## src/rtl/bayer_pattern_generator_if.sv

```systemverilog
// rtl/bayer_pattern_generator_if.sv - Bayer video stream bundle (pixel, line/frame framing, busy); frame_count_out with BAYER_PATTERN_GENERATOR_FRAME_COUNTER_EN
interface bayer_pattern_generator_if;
    logic [9:0]  pixel_data_out;
    logic        line_valid_out;
    logic        frame_valid_out;
    logic        busy_out;
`ifdef BAYER_PATTERN_GENERATOR_FRAME_COUNTER_EN
    logic [15:0] frame_count_out;

    modport master (
        output pixel_data_out,
        output line_valid_out,
        output frame_valid_out,
        output busy_out,
        output frame_count_out
    );

    modport slave (
        input pixel_data_out,
        input line_valid_out,
        input frame_valid_out,
        input busy_out,
        input frame_count_out
    );
`else
    modport master (
        output pixel_data_out,
        output line_valid_out,
        output frame_valid_out,
        output busy_out
    );

    modport slave (
        input pixel_data_out,
        input line_valid_out,
        input frame_valid_out,
        input busy_out
    );
`endif
endinterface

```

## src/rtl/bayer_pattern_generator.sv

```systemverilog
// rtl/bayer_pattern_generator.sv - RAW10 Bayer test-pattern transmitter; optional frame counter via BAYER_PATTERN_GENERATOR_FRAME_COUNTER_EN
module bayer_pattern_generator #(
    parameter int IMAGE_WIDTH  = 728,
    parameter int IMAGE_HEIGHT = 728,
    parameter int BAR_WIDTH    = 91,
    parameter int H_BLANK      = 32,
    parameter int FRONT_PORCH  = 8,
    parameter int BACK_PORCH   = 8,
    parameter int V_BLANK      = 64
) (
    input  logic       pixel_clock_in,
    input  logic       reset_in,
    input  logic       enable_in,
    input  logic [1:0] pattern_select_in,
    input  logic [9:0] solid_red_in,
    input  logic [9:0] solid_green_in,
    input  logic [9:0] solid_blue_in,
    bayer_pattern_generator_if.master video
);

    // One shared phase counter serves every state; it doubles as x in LINE.
    // Its width covers the longest phase and always at least 11 bits of x.
    localparam int M_A     = (IMAGE_WIDTH > H_BLANK) ? IMAGE_WIDTH : H_BLANK;
    localparam int M_B     = (FRONT_PORCH > BACK_PORCH) ? FRONT_PORCH : BACK_PORCH;
    localparam int M_C     = (V_BLANK > 2048) ? V_BLANK : 2048;
    localparam int M_AB    = (M_A > M_B) ? M_A : M_B;
    localparam int MAX_LEN = (M_AB > M_C) ? M_AB : M_C;
    localparam int CNT_W   = $clog2(MAX_LEN + 1);
    localparam int Y_W     = 11;
    localparam int BAR_W   = $clog2(BAR_WIDTH + 1);

    localparam logic [CNT_W-1:0] W_LAST  = CNT_W'(IMAGE_WIDTH - 1);
    localparam logic [CNT_W-1:0] HB_LAST = CNT_W'(H_BLANK - 1);
    localparam logic [CNT_W-1:0] FP_LAST = CNT_W'(FRONT_PORCH - 1);
    localparam logic [CNT_W-1:0] BP_LAST = CNT_W'(BACK_PORCH - 1);
    localparam logic [CNT_W-1:0] VB_LAST = CNT_W'(V_BLANK - 1);
    localparam logic [Y_W-1:0]   H_LAST  = Y_W'(IMAGE_HEIGHT - 1);
    localparam logic [BAR_W-1:0] B_LAST  = BAR_W'(BAR_WIDTH - 1);

    typedef enum logic [2:0] {
        S_IDLE,
        S_FRONT,
        S_LINE,
        S_HBLANK,
        S_BACK,
        S_VBLANK
    } state_t;

    state_t           state_q, state_d;
    logic [CNT_W-1:0] cnt_q, cnt_d;
    logic [Y_W-1:0]   y_q, y_d;
    logic [BAR_W-1:0] bar_sub_q, bar_sub_d;
    logic [2:0]       bar_idx_q, bar_idx_d;
    logic             load_cfg;

    logic [1:0]       pattern_q;
    logic [9:0]       red_q, green_q, blue_q;

    logic [2:0]       bar_rgb;
    logic [9:0]       ch_r, ch_g, ch_b;
    logic [9:0]       pixel_d;
    logic             frame_valid_d;
    logic             line_valid_d;
    logic             busy_d;

`ifdef BAYER_PATTERN_GENERATOR_FRAME_COUNTER_EN
    logic [15:0]      frame_count_q;
`endif

    // State register.
    always_ff @(posedge pixel_clock_in) begin
        if (reset_in) begin
            state_q <= S_IDLE;
        end else begin
            state_q <= state_d;
        end
    end

    // Next state and next counter values; the outputs below are registered
    // from these so pixel data and framing line up with the same x,y.
    always_comb begin
        state_d   = state_q;
        cnt_d     = cnt_q + CNT_W'(1);
        y_d       = y_q;
        bar_sub_d = bar_sub_q;
        bar_idx_d = bar_idx_q;
        load_cfg  = 1'b0;
        case (state_q)
            S_IDLE: begin
                cnt_d = '0;
                if (enable_in) begin
                    state_d  = S_FRONT;
                    load_cfg = 1'b1;
                    y_d      = '0;
                end
            end
            S_FRONT: begin
                if (cnt_q == FP_LAST) begin
                    state_d   = S_LINE;
                    cnt_d     = '0;
                    bar_sub_d = '0;
                    bar_idx_d = '0;
                end
            end
            S_LINE: begin
                // Bar index steps once per BAR_WIDTH pixels and sticks at 7,
                // so the last bar absorbs any remainder of the line.
                if (bar_sub_q == B_LAST) begin
                    bar_sub_d = '0;
                    if (bar_idx_q != 3'd7) begin
                        bar_idx_d = bar_idx_q + 3'd1;
                    end
                end else begin
                    bar_sub_d = bar_sub_q + BAR_W'(1);
                end
                if (cnt_q == W_LAST) begin
                    cnt_d = '0;
                    if (y_q == H_LAST) begin
                        state_d = S_BACK;
                    end else begin
                        state_d = S_HBLANK;
                        y_d     = y_q + Y_W'(1);
                    end
                end
            end
            S_HBLANK: begin
                if (cnt_q == HB_LAST) begin
                    state_d   = S_LINE;
                    cnt_d     = '0;
                    bar_sub_d = '0;
                    bar_idx_d = '0;
                end
            end
            S_BACK: begin
                if (cnt_q == BP_LAST) begin
                    state_d = S_VBLANK;
                    cnt_d   = '0;
                end
            end
            S_VBLANK: begin
                if (cnt_q == VB_LAST) begin
                    cnt_d = '0;
                    if (enable_in) begin
                        state_d  = S_FRONT;
                        load_cfg = 1'b1;
                        y_d      = '0;
                    end else begin
                        state_d = S_IDLE;
                    end
                end
            end
            default: begin
                state_d = S_IDLE;
                cnt_d   = '0;
            end
        endcase
    end

    // Position counters.
    always_ff @(posedge pixel_clock_in) begin
        if (reset_in) begin
            cnt_q     <= '0;
            y_q       <= '0;
            bar_sub_q <= '0;
            bar_idx_q <= '0;
        end else begin
            cnt_q     <= cnt_d;
            y_q       <= y_d;
            bar_sub_q <= bar_sub_d;
            bar_idx_q <= bar_idx_d;
        end
    end

    // Pattern configuration is captured only at frame start so a frame is
    // never a mix of two patterns.
    always_ff @(posedge pixel_clock_in) begin
        if (reset_in) begin
            pattern_q <= 2'd0;
            red_q     <= '0;
            green_q   <= '0;
            blue_q    <= '0;
        end else if (load_cfg) begin
            pattern_q <= pattern_select_in;
            red_q     <= solid_red_in;
            green_q   <= solid_green_in;
            blue_q    <= solid_blue_in;
        end
    end

    // Colour bar table, order white..black, bits are {R,G,B}.
    always_comb begin
        bar_rgb = 3'b000;
        case (bar_idx_d)
            3'd0:    bar_rgb = 3'b111;
            3'd1:    bar_rgb = 3'b110;
            3'd2:    bar_rgb = 3'b011;
            3'd3:    bar_rgb = 3'b010;
            3'd4:    bar_rgb = 3'b101;
            3'd5:    bar_rgb = 3'b100;
            3'd6:    bar_rgb = 3'b001;
            default: bar_rgb = 3'b000;
        endcase
    end

    // Per-channel pattern value, then the Bayer mosaic picks one channel.
    always_comb begin
        ch_r    = '0;
        ch_g    = '0;
        ch_b    = '0;
        pixel_d = '0;
        case (pattern_q)
            2'd0: begin
                ch_r = {10{bar_rgb[2]}};
                ch_g = {10{bar_rgb[1]}};
                ch_b = {10{bar_rgb[0]}};
            end
            2'd1: begin
                ch_r = red_q;
                ch_g = green_q;
                ch_b = blue_q;
            end
            2'd2: begin
                ch_r = cnt_d[9:0];
                ch_g = cnt_d[9:0];
                ch_b = cnt_d[9:0];
            end
            default: begin
                ch_r = {10{cnt_d[4] ^ y_d[4]}};
                ch_g = {10{cnt_d[4] ^ y_d[4]}};
                ch_b = {10{cnt_d[4] ^ y_d[4]}};
            end
        endcase
        if (state_d == S_LINE) begin
            case ({y_d[0], cnt_d[0]})
                2'b00:   pixel_d = ch_b;
                2'b01:   pixel_d = ch_g;
                2'b10:   pixel_d = ch_g;
                default: pixel_d = ch_r;
            endcase
`ifdef BAYER_PATTERN_GENERATOR_FRAME_COUNTER_EN
            // Stamp the frame number into the first pixel of each frame.
            if ((cnt_d == '0) && (y_d == '0)) begin
                pixel_d = frame_count_q[9:0];
            end
`endif
        end
    end

    // Framing flags derived from the state being entered.
    always_comb begin
        line_valid_d  = (state_d == S_LINE);
        frame_valid_d = (state_d == S_FRONT) || (state_d == S_LINE) ||
                        (state_d == S_HBLANK) || (state_d == S_BACK);
        busy_d        = (state_d != S_IDLE);
    end

    // Registered outputs.
    always_ff @(posedge pixel_clock_in) begin
        if (reset_in) begin
            video.pixel_data_out  <= '0;
            video.line_valid_out  <= 1'b0;
            video.frame_valid_out <= 1'b0;
            video.busy_out        <= 1'b0;
        end else begin
            video.pixel_data_out  <= pixel_d;
            video.line_valid_out  <= line_valid_d;
            video.frame_valid_out <= frame_valid_d;
            video.busy_out        <= busy_d;
        end
    end

`ifdef BAYER_PATTERN_GENERATOR_FRAME_COUNTER_EN
    // Count completed frames on the frame_valid falling edge.
    always_ff @(posedge pixel_clock_in) begin
        if (reset_in) begin
            frame_count_q <= '0;
        end else if (video.frame_valid_out && !frame_valid_d) begin
            frame_count_q <= frame_count_q + 16'd1;
        end
    end

    assign video.frame_count_out = frame_count_q;
`endif

endmodule

```

## src/flat_wrapper.sv

```systemverilog
// flat-port wrapper written by rule: the top's interface ports become plain ports
module bayer_pattern_generator_flat 
#(
    parameter int IMAGE_WIDTH  = 728,
    parameter int IMAGE_HEIGHT = 728,
    parameter int BAR_WIDTH    = 91,
    parameter int H_BLANK      = 32,
    parameter int FRONT_PORCH  = 8,
    parameter int BACK_PORCH   = 8,
    parameter int V_BLANK      = 64
)
  (pixel_clock_in, reset_in, enable_in, pattern_select_in, solid_red_in, solid_green_in, solid_blue_in, video_pixel_data_out, video_line_valid_out, video_frame_valid_out, video_busy_out);
  bayer_pattern_generator_if video_i ();
  input  logic pixel_clock_in;
  input  logic reset_in;
  input  logic enable_in;
  input  logic [1:0] pattern_select_in;
  input  logic [9:0] solid_red_in;
  input  logic [9:0] solid_green_in;
  input  logic [9:0] solid_blue_in;
  output wire logic [$bits(video_i.pixel_data_out)-1:0] video_pixel_data_out;
  output wire logic [$bits(video_i.line_valid_out)-1:0] video_line_valid_out;
  output wire logic [$bits(video_i.frame_valid_out)-1:0] video_frame_valid_out;
  output wire logic [$bits(video_i.busy_out)-1:0] video_busy_out;
  assign video_pixel_data_out = video_i.pixel_data_out;
  assign video_line_valid_out = video_i.line_valid_out;
  assign video_frame_valid_out = video_i.frame_valid_out;
  assign video_busy_out = video_i.busy_out;
  bayer_pattern_generator #(.IMAGE_WIDTH(IMAGE_WIDTH), .IMAGE_HEIGHT(IMAGE_HEIGHT), .BAR_WIDTH(BAR_WIDTH), .H_BLANK(H_BLANK), .FRONT_PORCH(FRONT_PORCH), .BACK_PORCH(BACK_PORCH), .V_BLANK(V_BLANK)) u_core (.pixel_clock_in(pixel_clock_in), .reset_in(reset_in), .enable_in(enable_in), .pattern_select_in(pattern_select_in), .solid_red_in(solid_red_in), .solid_green_in(solid_green_in), .solid_blue_in(solid_blue_in), .video(video_i));
endmodule
```

## config.mk

```make
export PLATFORM = asap7
export DESIGN_NAME = bayer_pattern_generator_flat
export DESIGN_NICKNAME = d
export VERILOG_FILES = /design/src/rtl/bayer_pattern_generator_if.sv /design/src/rtl/bayer_pattern_generator.sv /design/src/flat_wrapper.sv
export SDC_FILE = /design/constraint.sdc
export NUM_CORES = 1
export LEC_CHECK = 0
export BUFFER_PORTS_ARGS = -buffer_cell BUFx3_ASAP7_75t_R
export CAP_MARGIN = 20
export CORE_AREA = 3 3 13.3 14.5
export CORNER = BC
export DETAILED_ROUTE_END_ITERATION = 6
export DIE_AREA = 0 0 16.3 17.5
export PLACE_DENSITY = 0.82
export SYNTH_ARGS = -nofsm -noshare
export SYNTH_HDL_FRONTEND = slang
export SYNTH_SLANG_ARGS = --single-unit
```

## constraint.sdc

```tcl
# times in ps, capacitances in fF
create_clock -name pixel_clock_in -period 540 [get_ports pixel_clock_in]
set_clock_uncertainty 5 [all_clocks]
set_input_delay 27 -clock pixel_clock_in [delete_from_list [all_inputs] [get_ports pixel_clock_in]]
set_output_delay 27 -clock pixel_clock_in [all_outputs]
set_load 2 [all_outputs]
```

---- Word-level counts from Yosys, hierarchy flattened ----
Cells that the tools add are included.
word-level totals
  word-level logic and storage cells ...... 102
  output and inout port bits .............. 13
  input port bits ......................... 35
  bits in registers ....................... 81
cells by class
  add/subtract/negate cells ............... 4
  mux-type cells .......................... 36
  bitwise operators ....................... 2
  reductions and logical operators ........ 15
  eq/ne operators ......................... 31
operator list
  cell                                              count
  case mux 10 bit (3 select lines)                  3
  two-way mux 12 bit                                4
  case mux 12 bit (4 select lines)                  1
  two-way mux 11 bit                                4
  two-way mux 3 bit                                 11
  case mux 11 bit (3 select lines)                  1
  two-way mux 7 bit                                 3
  case mux 3 bit (7 select lines)                   1
  case mux 7 bit (3 select lines)                   1
  case mux 10 bit (2 select lines)                  1
  == test 3 x 2 -> 1 bit (second input constant)    6
  == test 3 bit (second input constant)             6
  case mux 3 bit (6 select lines)                   1
  adder 12 x 1 -> 12 bit (second input constant)    1
  == test 12 x 10 -> 1 bit (second input constant)  1
  == test 12 x 3 -> 1 bit (second input constant)   1
  == test 12 x 5 -> 1 bit (second input constant)   1
  == test 12 x 6 -> 1 bit (second input constant)   1
  adder 11 x 1 -> 11 bit (second input constant)    1
  == test 11 x 10 -> 1 bit (second input constant)  1
  == test 3 x 1 -> 1 bit (second input constant)    3
  case mux 3 bit (3 select lines)                   1
  nonzero test 3 bit                                3
  != test 2 x 1 -> 1 bit (second input constant)    4
  17 further kinds                                  27

---- Logic depth before layout (Yosys ltp) ----
Gate-level depths: netlist of run 1.
  depth after elaboration ................. 8
  mapped depth ............................ 11

---- Least setup slack after synthesis of run 1 ----
No wires, ideal clock.
  path type ............................... register -> register
  start ................................... register u_core.cnt_q[4]
  end ..................................... register, netlist name u_core.video.pixel_data_out[3]
  stages on the path, launching flop included .. 10
  path slack .............................. 251.7 ps
  data required time ...................... 519.9 ps
  buffers on the path ..................... 1
  arrival time ............................ 268.3 ps
  cells stage by stage .................... DFFHQNx1 OR5x2 OR5x1 OAI21x1 OA211x2 AO21x2 BUFx6f XNOR2x1 AO221x1 OA21x2
between the ends
  word-level cells in the longest chain between the ends .. 7
  elaborated cells between the ends (all ways) .. 42
  those cells by class .................... add/sub: 1; eq/ne: 13; mux: 22; bitwise: 2; reduce/logical: 4
ends and longest elaborated chain
  element                                                                         RTL line                        text
  start: declaration                                                              bayer_pattern_generator.sv:50   logic [CNT_W-1:0] cnt_q, cnt_d;
  start signal: assignment                                                        bayer_pattern_generator.sv:167  cnt_q <= cnt_d;
  parallel branches: the longest is 7 deep, another holds adder 12 x 1 -> 12 bit  -
Several ways; the timed one is not identified. The select of a mux whose other input is x is not followed.
A chain may end at the register's enable or synchronous reset.

---- Worst setup path in the final report of run 1 ----
  start ................................... register u_core.cnt_q[0]
  end ..................................... register, netlist name u_core.video.pixel_data_out[9]
between the ends
  word-level cells in the longest chain between the ends .. 7
  elaborated cells between the ends (all ways) .. 42
  those cells by class .................... add/sub: 1; eq/ne: 13; mux: 22; bitwise: 2; reduce/logical: 4
ends and longest elaborated chain
  element
  parallel branches: the longest is 7 deep, another holds adder 12 x 1 -> 12 bit
Several ways; the timed one is not identified. The select of a mux whose other input is x is not followed.

==> results.yml, run 1 <==
logic_synthesis:
  yosys.area.top_type: "DFFHQNx1"
  synth-compound-area-share_pct: 24.9
  seq_area_frac_synth_pct: 34.6
  yosys-top-cells-count: "DFFHQNx1, NAND2x1, INVx1"
  yosys.cell_types.count: 39
  synthArstFlopShare_pct: 0
  synth_xor_xnor_area_share_pct: 3.31
  yosys.area_share.simple_pct: 30.2
  syn_inst: 535
  synth_comb_area_leader: "simple AND/OR/NAND/NOR gates"
  ys.flop_type: "DFFHQNx1"
  syn_area_um2: 68.3
  synth_area_leaders: "DFFHQNx1, OA211x2, NAND2x1, OA21x2, OR3x1"
  synth_area_per_cell_um2: 0.128
  synth_top_area_share_pct: 34.6
  syn-num-nets: 570
  synthAdderAreaFrac_pct: 0
  synth.most_common_cell: "DFFHQNx1"
  ys_warn_count: 1
  synth_seq_cells: 81
final_layout:
  fin_cells: 684
  area_delta_synth_final_pct: 12.8
  antenna_cells: 0
  drive_gt1_share_pct: 40.7
  fin_nets: 632
worst_setup_path:
  path_class: "register to register"
  worstPathArrival_ps: 403
  cp_top_family: "simple AND/OR/NAND/NOR gates"
  worstSetupStartpointType: "register"
  crit_slowest_cell: "OR3x2"
  path_buf_inv: 0
  slowest_delay_ps: 67
  critPathMaxFanout: 48
  r2r_slack_ps: 180
  endpoint_kind: "register"
  cp_cell_sequence: "OR5x2 > OR5x1 > OA21x2 > OR3x2 > AND4x1 > NAND2x1 > NOR2x1 > OA31x2"
  cp.required_ps: 583
cts:
  clk_pin_slew_ps: 20
  clock-root-buffer: "BUFx4"
  cts.sinks: 81
  cts_made_buffers: 9
  insertion_delay_ps: 49
  cts_buffer_depth: 2
  tritoncts: "built"
  cts_setup_buffers: 0
  htreeDepth: 3
global_routing:
  grt_pass1_vias: 4668
  grt_max_degree: 49
  grt_pass1_wl_um: 2220
  grt_overflow: 0
  grt.total_usage_pct: 5.92
detailed_routing:
  drc: 0
  wl_per_cell_um: 2.06
  first_iter_violations: 233
  drtPass1Iterations: 4
  routed_wl_um: 1410
  vias: 5014
  vias_per_cell: 7.33
  ant_nets: 0
floorplanning:
  die_area_um2: 285
  die_h_um: 17.5
  die_x_um: 16.3
  num_io_pins: 48
  core_um2: 114
  initial_core_util_pct: 60.1
  rows: 41
pwr:
  ir_drop_v: 0.00470
  combPwrFrac_pct: 18.3
  power_switching_uw: 136
  seq_power_share_pct: 49.5
  clkPwrFrac_pct: 32.1
  switching_share_pct: 27.5
  p_int_uw: 358
  p_leak_nw: 48.8
  powerDensity_mw_per_mm2: 6420
worst_hold_path:
  min-delay-path-class: "input pin to register"
job:
  max_cap_viol_count: 0
sta:
  maxSlewViolCount: 0
  finalHoldViolCount: 0
  setup_tns_ps: 0
  fin_crit_sh_pct: 66.7
  min_period_ps: 360
  fmax_mhz: 2780
  tightest_slew_ps: 215
  rsz0062_at_grt: "false"
  setup_viol: 0
  max_slew_margin_pct: 32.7
placement:
  dpl.cell_count: 629
  port_buffers: 47
  dp_hpwl_um: 1070
  gp_congestion: 0.578
status:
  status: "complete, no violations"
## layout by cell type (no fill, tap or decap), drive strengths merged, types with 8 or more instances in the layout
cell	n
AND2	28
AND3	14
AND4	8
AO21	13
AOI21	11
BUF	98
DFFHQN	81
INV	49
NAND2	54
NOR2	32
OA21	37
OA211	42
OAI21	12
OR2	10
OR3	39
OR4	8
XNOR2	8
## routing by layer
metal	track usage (%)	vias up	wire length [um]	part of all wire, %
M1	-	2005	-	-
M2	12.0	2696	497	35
M3	11.9	271	707	50
M4	2.75	42	156	11
M6	0	0	0	0
M5	2.17	0	51	3.6
M7	0	-	0	0
## worst reg2reg max path, stage delays in order (launching register included)
cell	delay, ps
DFFHQNx1	59
OR5x2	52
OR5x1	42
OA21x2	21
OR3x2	67
AND4x1	38
NAND2x1	13
NOR2x1	32
OA31x2	32
## repair_timing
action                    in CTS  in global routing
gates resized for setup        0                  0
hold endpoints to repair      46                  6
hold buffers                  33                  6
## cell type report
cell class / count / area [um2]
Clock buffer: 11 / 1.47
Fill cell: 566 / 36.6
Timing Repair Buffer: 87 / 7.04
Tap cell: 82 / 2.39
Sequential cell: 81 / 23.6
Inverter: 45 / 1.97
Clock inverter: 5 / 0.612
Multi-Input combinational cell: 373 / 39.9
## flip-flops by register name, summed over array words and instances (netlist names), 2 cells and up
register	cells
u_core.bar_idx_q	3
u_core.bar_sub_q	7
u_core.blue_q	10
u_core.cnt_q	12
u_core.green_q	10
u_core.pattern_q	2
u_core.red_q	10
u_core.state_q	3
u_core.video.pixel_data_out	10
u_core.y_q	11
## path summary, 6_finish.rpt
kind	start	end	depth (start not counted)
setup / recovery	u_core.cnt_q[0]	u_core.video.pixel_data_out[9]	8
setup reg to reg	u_core.cnt_q[0]	u_core.video.pixel_data_out[9]	8
hold reg to reg	u_core.bar_sub_q[4]	u_core.bar_sub_q[4]	2
hold / removal	solid_red_in[0]	u_core.red_q[0]	3
## stage by stage
stage,hold WS (ps),power [mW],instance area (um2),worst slack (ps),utilization [%]
after global routing,0.0362,0.506,77.0,170,67.8
after floorplan,33.1,0.323,68.3,252,-
after detailed placement,41.2,0.337,72.1,175,63.5
final,2.36,0.494,77.0,180,67.8
after CTS,1.05,0.494,76.6,178,67.4
after global placement,39.6,0.336,72.1,180,63.5
## cells by family after synthesis
group                  after synthesis
buffers and inverters               81
AO/OA/AOI/OAI                      142
flip-flops                          81
AND/OR/NAND/NOR                    217
XOR/XNOR                            14
## power groups by stage
stage / Sequential [mW] / Clock [mW] / Combinational [mW]
floorplan: 0.251 / 0 / 0.0722
global placement: 0.253 / 0 / 0.0830
detailed placement: 0.253 / 0 / 0.0836
CTS: 0.245 / 0.160 / 0.0893
global route: 0.245 / 0.166 / 0.0945
finish: 0.245 / 0.159 / 0.0906
Note: power is estimated with default switching activity, not from simulation.
==> inputs of run 2 (changes only) <==
- clock period: 540 -> 360 ps (I/O delays scaled with it)
==> run 2 against run 1 <==
Effect of this change: global-route usage increased by 0.51 points; highest routed layer is now M6; cell area increased by 3.5%; sequential share of layout area decreased by 1.0 points; largest power group unchanged; clock power increased by 58%; utilization increased by 2.4 points; via count increased by 7.0%; combinational power increased by 61%; final cell count increased by 5.1%; critical path type unchanged; fmax increased by 14%.
==> results.yml, run 2 (synthesis results as in run 1) <==
status:
  status: "complete, no violations"
final_layout:
  reg_top3: "u_core.cnt_q x12, u_core.y_q x11"
  final_common_cell: "DFFHQNx1"
  drive_gt1_share_pct: 44.0
  layout_common_cells: "DFFHQNx1, BUFx2, NAND2x1"
  largest_register_ffs: 12
  fin_cells: 719
  area_delta_synth_final_pct: 16.7
  fin_nets: 667
  regMostFlops: "u_core.cnt_q"
  antenna_cells: 0
sta:
  fin_crit_sh_pct: 87.9
  setup_tns_ps: 0
  tightest_slew_ps: 157
  finalHoldViolCount: 0
  rsz0062_at_grt: "false"
  setup_viol: 0
  max_slew_margin_pct: 51.1
  fmax_mhz: 3160
  setup_ws_ps: 43.4
  maxSlewViolCount: 0
  min_period_ps: 317
  holdWs_ps: 4.85
worst_setup_path:
  worstPathArrival_ps: 352
  cp_cell_sequence: "OR5x2 > OR5x1 > OA21x2 > OR3x2 > BUFx6f > NAND2x1 > OA211x2"
  endpoint_kind: "register"
  critPathMaxFanout: 64
  rr_startpoint: "u_core.cnt_q[0]"
  r2r_cells: 7
  r2r-end: "u_core.red_q[0]"
  cp_top_family: "simple AND/OR/NAND/NOR gates"
  crit_slowest_cell: "DFFHQNx1"
  cp.required_ps: 395
  path_class: "register to register"
  slowest_delay_ps: 60
  path_buf_inv: 1
  worstSetupStartpointType: "register"
  r2r_slack_ps: 43
cts:
  cts_setup_buffers: 0
  clk_pin_slew_ps: 20
  cts_made_buffers: 9
  cts.sinks: 81
  htreeDepth: 3
  clock-root-buffer: "BUFx4"
  insertion_delay_ps: 49
  tritoncts: "built"
  cts_buffer_depth: 2
placement:
  gp_congestion: 0.547
  port_buffers: 47
  dp_hpwl_um: 1100
  place_ws_ps: 53.1
  dpl.cell_count: 636
global_routing:
  grt_pass1_wl_um: 2420
  grt.total_usage_pct: 6.43
  grt_overflow: 0
  grt_pass1_vias: 4899
  grt_max_degree: 65
pwr:
  powerDensity_mw_per_mm2: 9580
  combPwrFrac_pct: 19.1
  clkPwrFrac_pct: 33.0
  seq_power_share_pct: 48.0
  switching_share_pct: 27.4
  p_leak_nw: 51.2
  p_int_uw: 555
  ir_drop_v: 0.00349
  power_switching_uw: 209
floorplanning:
  initial_core_util_pct: 60.1
  num_io_pins: 48
  core_um2: 114
  rows: 41
  die_x_um: 16.3
  die_area_um2: 285
  die_h_um: 17.5
detailed_routing:
  drtPass1Iterations: 4
  routed_wl_um: 1520
  drc: 0
  wl_per_cell_um: 2.11
  m2_length_um: 506
  wl_m3_um: 773
  wl_m4_um: 187
  ant_nets: 0
  first_iter_violations: 176
  vias_per_cell: 7.46
  vias: 5366
worst_hold_path:
  holdPathStages: 4
  hold_start: "reset_in"
  holdPathEnd: "u_core.y_q[6]"
  min-delay-path-class: "input pin to register"
job:
  max_cap_viol_count: 0
## run 2: worst max-delay path by stage
stage                                from                              to  slack [ps]  cells after the start
after floorplan           u_core.cnt_q[4]  u_core.video.pixel_data_out[3]          72                      9
after global placement    u_core.cnt_q[0]  u_core.video.pixel_data_out[3]          58                      8
after detailed placement  u_core.cnt_q[0]  u_core.video.pixel_data_out[3]          53                      8
after CTS                 u_core.cnt_q[0]  u_core.video.pixel_data_out[3]          53                      8
after global routing      u_core.cnt_q[0]                 u_core.red_q[0]          28                      7
final                     u_core.cnt_q[0]                 u_core.red_q[0]          43                      7
## run 2: final cells by class
| class | count | area (um2) |
|---|---|---|
| clock inverter | 4 | 0.379 |
| tap | 82 | 2.39 |
| clock buffer | 12 | 1.62 |
| timing repair buffer | 122 | 9.81 |
| fill | 544 | 33.9 |
| multi-input combinational | 373 | 39.9 |
| sequential | 81 | 23.6 |
| inverter | 45 | 1.97 |
## run 2: power groups by stage
stage	Clock, mW	Sequential (mW)	Combinational [mW]
global placement	0	0.379	0.126
global route	0.262	0.367	0.151
detailed placement	0	0.379	0.127
floorplan	0	0.376	0.108
finish	0.252	0.366	0.146
CTS	0.253	0.366	0.144
## run 2: repair_timing
action / in CTS / in global routing
gates resized for setup: 0 / 0
hold buffers: 67 / 0
hold endpoints to repair: 48 / 0
## run 2: metrics by stage
stage | area (um2) | power, mW | util, %
floorplan | 68.3 | 0.485 | -
global placement | 72.8 | 0.506 | 64.1
detailed placement | 72.8 | 0.506 | 64.1
CTS | 79.7 | 0.763 | 70.2
global route | 79.7 | 0.781 | 70.2
finish | 79.7 | 0.764 | 70.2
## run 2: worst min-delay path: stages
cell    delay, ps
BUFx2          10
BUFx2          11
BUFx3          20
NOR2x1         12
## run 2: per-layer routing
layer / vias up / global-route usage, % / share of wire, %
M5: 2 / 1.75 / 2.9
M6: 0 / 0 / 0.20
M7: - / 0 / 0
M2: 2889 / 12.9 / 33
M4: 49 / 3.12 / 12
M1: 2075 / - / -
M3: 351 / 13.4 / 51
==> inputs of run 3 (changes only) <==
- BUFFER_PORTS_ARGS: -buffer_cell BUFx3_ASAP7_75t_R -> -buffer_cell BUFx2_ASAP7_75t_R
- CORE_AREA: 3 3 13.3 14.5 -> 3 3 13.8 15
- DIE_AREA: 0 0 16.3 17.5 -> 0 0 16.8 18
- PLACE_DENSITY: 0.82 -> 0.76
==> run 3 against run 2 <==
Effect of this change: via count is 3.7% lower; combinational power shrank 4%; non-clock buffer count shrank 5; sequential power about the same; register-to-register slack improved by 5 ps; utilization down 7.2 points; first-iteration DRC count is 2.3% lower; worst hold slack better by 0.20 ps; final cell count decreased by 0.14%; global-route usage is 0.52 points lower; sequential share of layout area rose by 0.43 points; critical path type unchanged; largest cell class unchanged; largest power group unchanged.
==> results.yml, run 3 (synthesis results as in run 1) <==
worst_setup_path:
  worstPathArrival_ps: 348
  worstSetupStartpointType: "register"
  cp_cell_sequence: "OR5x2 > OR5x1 > OA21x2 > OR3x2 > BUFx6f > NAND2x1 > OA211x2"
  endpoint_kind: "register"
  critPathMaxFanout: 64
  path_class: "register to register"
  path_buf_inv: 1
  cp_top_family: "simple AND/OR/NAND/NOR gates"
  slowest_delay_ps: 59
  crit_slowest_cell: "DFFHQNx1"
  cp.required_ps: 396
sta:
  fin_crit_sh_pct: 86.6
  tightest_slew_ps: 155
  maxSlewViolCount: 0
  fmax_mhz: 3210
  max_slew_margin_pct: 51.6
  rsz0062_at_grt: "false"
  holdWs_ps: 5.05
  setup_ws_ps: 48.4
  setup_tns_ps: 0
  min_period_ps: 312
  setup_viol: 0
  finalHoldViolCount: 0
worst_hold_path:
  min-delay-path-class: "input pin to register"
detailed_routing:
  routed_wl_um: 1490
  wl_per_cell_um: 2.08
  vias_per_cell: 7.19
  drtPass1Iterations: 4
  vias: 5165
  ant_nets: 0
  drc: 0
  first_iter_violations: 172
cts:
  clock-root-buffer: "BUFx4"
  htreeDepth: 3
  tritoncts: "built"
  insertion_delay_ps: 50
  cts_buffer_depth: 2
  cts_made_buffers: 9
  clk_pin_slew_ps: 21
  cts.sinks: 81
floorplanning:
  initial_core_util_pct: 54.8
  die_h_um: 18
  die_area_um2: 302
  num_io_pins: 48
  die_x_um: 16.8
  core_um2: 125
  rows: 43
placement:
  place_ws_ps: 53.1
  placed_cell_area_um2: 72.1
  gp_congestion: 0.596
  dp_hpwl_um: 1120
  dpl.cell_count: 637
  port_buffers: 47
final_layout:
  layout_common_cells: "BUFx2, DFFHQNx1, NAND2x1"
  final_common_cell: "BUFx2"
  postLayoutCoreUtil_pct: 63.0
  area_delta_synth_final_pct: 15.0
  largest_register_ffs: 12
  design_area_um2: 78.6
  regMostFlops: "u_core.cnt_q"
  antenna_cells: 0
  fin_cells: 718
  n_fill_cell: 627
  drive_gt1_share_pct: 43.5
  fin_nets: 662
  reg_top3: "u_core.cnt_q x12, u_core.y_q x11"
global_routing:
  grt_use_m4_pct: 2.47
  grt_max_degree: 65
  gr-usage-m2_pct: 12.1
  grt_pass1_vias: 4875
  busiest_layer: "M3"
  grt_overflow: 0
  grt.total_usage_pct: 5.91
  use_m3_pct: 12.3
  grt_pass1_wl_um: 2360
pwr:
  ir_drop_v: 0.00408
  p_leak_nw: 49.2
  combPwrFrac_pct: 19.5
  powerDensity_mw_per_mm2: 9130
  p_total_uw: 717
  power_switching_uw: 210
  p_int_uw: 507
  seq_power_share_pct: 51.2
  switching_share_pct: 29.3
  clkPwrFrac_pct: 29.3
job:
  max_cap_viol_count: 0
status:
  status: "complete, no violations"
[run 3: changes by cell type in the layout (fill, tap and decap cells not counted)]
cell,before,now
INVx5,0,2
BUFx3,53,2
BUFx6f,2,3
INVx6,2,0
BUFx2,67,113
BUFx4f,0,1
BUFx12,3,0
CKINVDCx5p33,0,1
[run 3: per-layer routing]
metal	vias to the layer above	wire length (um)
M1	2066	-
M2	2753	513
M3	301	759
M4	43	176
M5	2	40
M6	0	0
M7	-	0
[run 3: power by group through the flow]
stage	logic, mW	clock network [mW]	registers, mW
2_1_floorplan	0.108	0	0.376
3_3_place_gp	0.122	0	0.380
3_5_place_dp	0.123	0	0.380
4_1_cts	0.138	0.213	0.367
5_1_grt	0.145	0.222	0.368
6_report	0.140	0.210	0.367
[run 3: layout make-up]
cell class                      instances  area, um2  area share, %
Multi-Input combinational cell        373       39.9           50.8
Clock inverter                          5      0.671          0.854
Inverter                               45       1.97           2.51
Timing Repair Buffer                  117       8.78           11.2
Sequential cell                        81       23.6           30.1
Tap cell                               86       2.51           3.19
Clock buffer                           11       1.11           1.41
[run 3: final timing paths]
kind	startpoint	end	slack, ps	depth (start not counted)
worst min-delay path	pattern_select_in[0]	u_core.pattern_q[0]	5	4
worst min register to register	u_core.bar_sub_q[4]	u_core.bar_sub_q[4]	41	2
worst max-delay path	u_core.cnt_q[0]	u_core.red_q[9]	48	7
worst max register to register	u_core.cnt_q[0]	u_core.red_q[9]	48	7
[run 3: worst reg2reg max path: stages, from the launching register on]
cell	delay, ps
DFFHQNx1	59
OR5x2	52
OR5x1	42
OA21x2	21
OR3x2	26
BUFx6f	21
NAND2x1	54
OA211x2	22
[run 3: what timing repair did]
action,in CTS,in global routing
endpoints found under the hold margin,46,0
gates resized for setup,0,0
hold buffers,65,0
setup buffers,0,0
